**config.mk**
```make
export PLATFORM = asap7
export DESIGN_NAME = axis_upsizer
export DESIGN_NICKNAME = d
export VERILOG_FILES = /design/src/rtl/axis_width_pkg.sv /design/src/rtl/axis_upsizer_lane_acc.sv /design/src/rtl/axis_upsizer.sv
export SDC_FILE = /design/constraint.sdc
export NUM_CORES = 2
export LEC_CHECK = 0
export BUFFER_PORTS_ARGS = -buffer_cell BUFx2_ASAP7_75t_R
export CAP_MARGIN = 10
export CORE_MARGIN = 2
export CORE_UTILIZATION = 40
export CORNER = WC
export DETAILED_ROUTE_END_ITERATION = 6
export PLACE_DENSITY_LB_ADDON = 0.1
export SYNTH_ARGS = -nofsm -noshare
export SYNTH_HDL_FRONTEND = slang
export SYNTH_SLANG_ARGS = --single-unit
```
**constraint.sdc**
```tcl
# times in ps, capacitances in fF
create_clock -name aclk -period 1060 [get_ports aclk]
set_input_delay 106 -clock aclk [delete_from_list [all_inputs] [get_ports aclk]]
set_output_delay 106 -clock aclk [all_outputs]
set_load 2 [all_outputs]
```
**src/rtl/axis_width_pkg.sv**
```systemverilog
// Shared helpers for the AXI4-Stream width converters: sizing, lane placement
// and parameter legality.
package axis_width_pkg;

  function automatic int unsigned clog2(input int unsigned v);
    int unsigned r;
    r = 0;
    while ((32'd1 << r) < v) r++;
    return r;
  endfunction

  function automatic int unsigned keep_w(input int unsigned s_width);
    return s_width / 8;
  endfunction

  function automatic int unsigned m_width(input int unsigned s_width, input int unsigned ratio);
    return s_width * ratio;
  endfunction

  // Bit offset of lane `lane` in the wide word; order 1 puts lane 0 at the MSB end.
  function automatic int unsigned lane_offset(input int unsigned lane, input int unsigned ratio,
                                              input int unsigned width, input int unsigned order);
    return ((order != 0) ? (ratio - 1 - lane) : lane) * width;
  endfunction

  function automatic bit is_pow2(input int unsigned v);
    return (v != 0) && ((v & (v - 1)) == 0);
  endfunction

  function automatic bit params_legal(input int unsigned s_width, input int unsigned ratio);
    return (s_width != 0) && (s_width % 8 == 0) && is_pow2(ratio) && (ratio >= 2) && (ratio <= 16);
  endfunction

endpackage

```
**src/rtl/axis_upsizer_lane_acc.sv**
```systemverilog
// Lane accumulator for the upsizer: stores beats per lane and presents the
// merged wide word for the beat currently on the input.
module axis_upsizer_lane_acc
  import axis_width_pkg::*;
#(
  parameter int unsigned S_WIDTH    = 64,
  parameter int unsigned RATIO      = 8,
  parameter int unsigned LANE_ORDER = 0
) (
  input  logic                            aclk,
  input  logic                            aresetn,
  input  logic                            beat_en,
  input  logic [S_WIDTH-1:0]              s_data,
  input  logic [S_WIDTH/8-1:0]            s_keep,
  input  logic                            s_last,
  output logic                            complete,
  output logic [S_WIDTH*RATIO-1:0]        word_data,
  output logic [S_WIDTH*RATIO/8-1:0]      word_keep
);

  localparam int unsigned LANE_W = clog2(RATIO);
  localparam int unsigned KEEP_W = keep_w(S_WIDTH);

  logic [S_WIDTH-1:0] acc_data [RATIO];
  logic [KEEP_W-1:0]  acc_keep [RATIO];
  logic [LANE_W-1:0]  lane;

  assign complete = (lane == LANE_W'(RATIO - 1)) || s_last;

  always_ff @(posedge aclk) begin
    if (!aresetn) begin
      lane <= '0;
      for (int unsigned i = 0; i < RATIO; i++) begin
        acc_data[i] <= '0;
        acc_keep[i] <= '0;
      end
    end else if (beat_en) begin
      if (complete) begin
        lane <= '0;
        for (int unsigned i = 0; i < RATIO; i++) acc_keep[i] <= '0;
      end else begin
        acc_data[lane] <= s_data;
        acc_keep[lane] <= s_keep;
        lane           <= lane + LANE_W'(1);
      end
    end
  end

  // Lanes above the current one may hold stale data from earlier words; they are masked here.
  always_comb begin
    word_data = '0;
    word_keep = '0;
    for (int unsigned i = 0; i < RATIO; i++) begin
      if (i < int'(lane)) begin
        word_data[lane_offset(i, RATIO, S_WIDTH, LANE_ORDER) +: S_WIDTH] = acc_data[i];
        word_keep[lane_offset(i, RATIO, KEEP_W, LANE_ORDER) +: KEEP_W]   = acc_keep[i];
      end else if (i == int'(lane)) begin
        word_data[lane_offset(i, RATIO, S_WIDTH, LANE_ORDER) +: S_WIDTH] = s_data;
        word_keep[lane_offset(i, RATIO, KEEP_W, LANE_ORDER) +: KEEP_W]   = s_keep;
      end
    end
  end

endmodule

```
**src/rtl/axis_upsizer.sv**
```systemverilog
// AXI4-Stream width upsizer: packs RATIO input beats into one wide output beat,
// flushing a masked partial word on TLAST.
module axis_upsizer
  import axis_width_pkg::*;
#(
  parameter int unsigned S_WIDTH    = 64,
  parameter int unsigned RATIO      = 8,
  parameter int unsigned LANE_ORDER = 0
) (
  input  logic                            aclk,
  input  logic                            aresetn,
  input  logic [S_WIDTH-1:0]              s_axis_tdata,
  input  logic [S_WIDTH/8-1:0]            s_axis_tkeep,
  input  logic                            s_axis_tvalid,
  input  logic                            s_axis_tlast,
  output logic                            s_axis_tready,
  output logic [S_WIDTH*RATIO-1:0]        m_axis_tdata,
  output logic [S_WIDTH*RATIO/8-1:0]      m_axis_tkeep,
  output logic                            m_axis_tvalid,
  output logic                            m_axis_tlast,
  input  logic                            m_axis_tready,
  output logic                            keep_err
);

  if (!params_legal(S_WIDTH, RATIO)) begin : g_bad_params
    $error("axis_upsizer: S_WIDTH must be a multiple of 8 and RATIO a power of two in 2..16");
  end

  logic                         accept;
  logic                         complete;
  logic [S_WIDTH*RATIO-1:0]     word_data;
  logic [S_WIDTH*RATIO/8-1:0]   word_keep;

  assign s_axis_tready = aresetn && (!m_axis_tvalid || m_axis_tready);
  assign accept        = s_axis_tvalid && s_axis_tready;

  axis_upsizer_lane_acc #(
    .S_WIDTH    (S_WIDTH),
    .RATIO      (RATIO),
    .LANE_ORDER (LANE_ORDER)
  ) u_lane_acc (
    .aclk      (aclk),
    .aresetn   (aresetn),
    .beat_en   (accept),
    .s_data    (s_axis_tdata),
    .s_keep    (s_axis_tkeep),
    .s_last    (s_axis_tlast),
    .complete  (complete),
    .word_data (word_data),
    .word_keep (word_keep)
  );

  // Payload holds its last value after a transfer; only valid drops.
  always_ff @(posedge aclk) begin
    if (!aresetn) begin
      m_axis_tvalid <= 1'b0;
      m_axis_tlast  <= 1'b0;
      m_axis_tdata  <= '0;
      m_axis_tkeep  <= '0;
    end else if (accept && complete) begin
      m_axis_tvalid <= 1'b1;
      m_axis_tlast  <= s_axis_tlast;
      m_axis_tdata  <= word_data;
      m_axis_tkeep  <= word_keep;
    end else if (m_axis_tready) begin
      m_axis_tvalid <= 1'b0;
    end
  end

  always_ff @(posedge aclk) begin
    if (!aresetn) begin
      keep_err <= 1'b0;
    end else if (accept && !s_axis_tlast && (s_axis_tkeep != '1)) begin
      keep_err <= 1'b1;
    end
  end

endmodule

```
==> flow_summary.ini <==
[run_status]
outcome = finished, violations left
violations = slew limit

[logic_synthesis]
syn-cell-area_um2 = 715.7
synthesis.nets = 6055
synth_area_per_cell_um2 = 0.1197
ys_types = 25
ys_seq_area_frac = 0.4425
ys.warnings.count = 1
syn_inst = 5978
synth_seq_cells = 1086

[clocking]
worstSkewPairLatency_ps = 150
clock-sinks = 1086
cts.clk_slew.worst_paths_ps = 23
cts_buffers = 66
postCtsHoldBufs = 1
cts.htree.levels = 3
clock_path_buffers = 3
postCtsResizedCells = 0
cts_root_buffer = BUFx8
cts_tree = built
postCtsSetupBuffers = 0

[cells_and_area]
fill_cells = 9092
syn_to_final_growth_pct = 1.941
stdcell_area_um2 = 729.6
ff_latch_area_um2 = 316.7
multi_input_area_um2 = 269.3
n_antenna_cell = 0
finalCoreUtilization = 0.4102
drive_above_1_share = 0.2781
final_nets = 5731

[timing]
fin_crit_ps = 837.1
finalSetupViolations = 0
setup_tns_ps = 0
whs_ps = 25.45
hold_violations = 0
fin_ws_ps = 222.9
relSlewSlack = -0.05251
worstMarginPinSlew_ps = 336.8
rsz0062_at_grt = no
fmax_mhz = 1195
fin_skew_ps = 14.24
slew_violations = 40
finalCritPeriodShare = 0.7897

[placed_design]
port_buffers = 656
routabilityCongestion = 0.5566
hpwl_um = 13090
place_ws_ps = 262.8
placed_cell_area_um2 = 700.4

[drt]
initialDrtViolationCount = 1568
drt.antenna.violating_nets = 0
avgRoutedWirePerCell_um = 3.512
wirelength_um = 21400
drc = 0
drt-m2-wl_um = 8589
m4_length_um = 2490
num_vias = 52010
m3_wirelength_um = 9682
viasPerCell = 8.536
first_pass_iters = 6

[hold_path]
hold_path_startpoint = s_axis_tdata[5]
hold_depth = 2
hold_path_end = u_lane_acc.acc_data[3][5]
hp-class = primary input to flip-flop

[floorplanning]
start_util = 0.4024
dieHeight_um = 46.30
io_pins = 657
chipWidth_um = 46.30
num_rows = 156
die-area_um2 = 2144
core_um2 = 1779

[critical_path]
critPathMaxStageDelay_ps = 191
regToRegSetupSlack_ps = 223
reg2regPathDepth = 6
arrival_ps = 958
cp.buffers_inverters = 2
critPathMaxFanout = 59
worstPathRequired_ps = 1181
worstPathCellList = BUFx5, NAND3x1, OR4x1, BUFx2, AND3x1, AO21x1
r2r-start = u_lane_acc.lane[0]
worst_setup_path_start_kind = flip-flop
r2r_end = u_lane_acc.acc_data[0][17]
worst-setup-path-type = flip-flop to flip-flop
worstSetupEndpointType = flip-flop
cp_slowest_cell = DFFHQNx3
path_delay_family = simple AND/OR/NAND/NOR gates

[pwr]
p_leak_nw = 9788
powerDensity_nw_per_um2 = 2693
peakVddDrop_v = 0.001595

[global_route]
overflow = 0
grt_pass1_vias = 43210
track_usage = 0.1132
grt_pass1_wl_um = 29970
grt_max_degree = 107

[run]
maxCapViolCount = 0
==> worst max-delay path by stage <==
stage          cells past startpoint  slack, ps          startpoint                         end
2_1_floorplan                      6        595        s_axis_tlast  u_lane_acc.acc_data[1][10]
3_3_place_gp                       6        264  u_lane_acc.lane[0]  u_lane_acc.acc_data[3][34]
3_5_place_dp                       6        263  u_lane_acc.lane[0]  u_lane_acc.acc_data[3][15]
4_1_cts                            6        253  u_lane_acc.lane[0]  u_lane_acc.acc_data[3][15]
5_1_grt                            6        196  u_lane_acc.lane[0]  u_lane_acc.acc_data[3][25]
6_report                           6        223  u_lane_acc.lane[0]  u_lane_acc.acc_data[0][17]
==> power by group <==
group	internal (mW)	switching, mW
clock network	0.403	0.349
logic	0.0828	0.118
registers	0.995	0.00795
total	1.48	0.474
==> Yosys cell counts (all sizes together) <==
cell / number / area [um2]
OAI21: 2 / 0.2333
AO32: 121 / 14.11
OR5: 4 / 0.4666
NOR2: 27 / 2.362
AND5: 2 / 0.4082
DFFHQN: 1086 / 316.7
OA21: 13 / 1.327
NOR3: 1 / 0.1604
INV: 1073 / 46.95
AO21: 739 / 64.65
NAND2: 15 / 1.312
OR4: 1 / 0.1021
OR2: 3 / 0.2624
AND2: 272 / 23.79
OA211: 435 / 50.74
OR3: 72 / 6.299
AO221: 288 / 41.99
BUF: 1134 / 82.80
AOI21: 17 / 1.983
AND4: 10 / 1.021
AND3: 662 / 57.91
NAND3: 1 / 0.1604
==> sequential cells by signal, summed over array words and instances (netlist names) <==
| signal | flops |
|---|---|
| keep_err | 1 |
| u_lane_acc.acc_keep | 56 |
| m_axis_tkeep | 64 |
| m_axis_tdata | 512 |
| u_lane_acc.acc_data | 448 |
| m_axis_tvalid | 1 |
| u_lane_acc.lane | 3 |
| m_axis_tlast | 1 |
==> cell usage in the layout, fill, tap and decap left out, types with 3 or more instances in the layout <==
cell type  instances
AND4x1            10
DFFHQNx1        1085
BUFx4f             8
OR2x2              3
NAND2x1           15
OR5x1              4
AND3x1           662
BUFx24             3
INVx1           1070
INVx6              3
AOI21x1           17
OA21x2            13
BUFx16f           65
AO221x1          288
BUFx10            12
BUFx2            691
OA211x2          435
NOR2x1            27
BUFx5             29
AO21x1           739
OR3x1             72
BUFx8             10
AO32x1           121
INVx3              9
BUFx6f            10
AND2x2           272
BUFx3             16
==> worst reg2reg max path: stages (launching register included) <==
cell      delay, ps
DFFHQNx3        191
BUFx5           124
NAND3x1         136
OR4x1           118
BUFx2           126
AND3x1           88
AO21x1           26
==> logic make-up after synthesis <==
logic type | after synthesis | share of synthesized area
flops | 1086 | 0.4425
compound gates | 1615 | 0.2446
simple gates | 1070 | 0.1317
buf+inv | 2207 | 0.1813
==> area by class of cell <==
cell class                      instances  area share
Clock buffer                          102     0.03565
Clock inverter                         14    0.001759
Inverter                             1073     0.06445
Multi-Input combinational cell       2685      0.3691
Sequential cell                      1086      0.4341
Tap cell                              391     0.01563
Timing Repair Buffer                  742     0.07935
==> per-stage QoR <==
step	total power [mW]	instances
finish	1.965	6093
global route	2.013	6093
CTS	1.974	6088
detailed placement	1.244	5971
global placement	1.244	5971
floorplan	1.204	5978
==> metal layers <==
metal	part of all wire	GRT usage
M2	0.40	0.2751
M5	0.030	0.02310
M6	0.00014	0
M3	0.45	0.2154
M4	0.12	0.04049
M7	0	0
No activity file was read; power rests on OpenSTA's default activity.
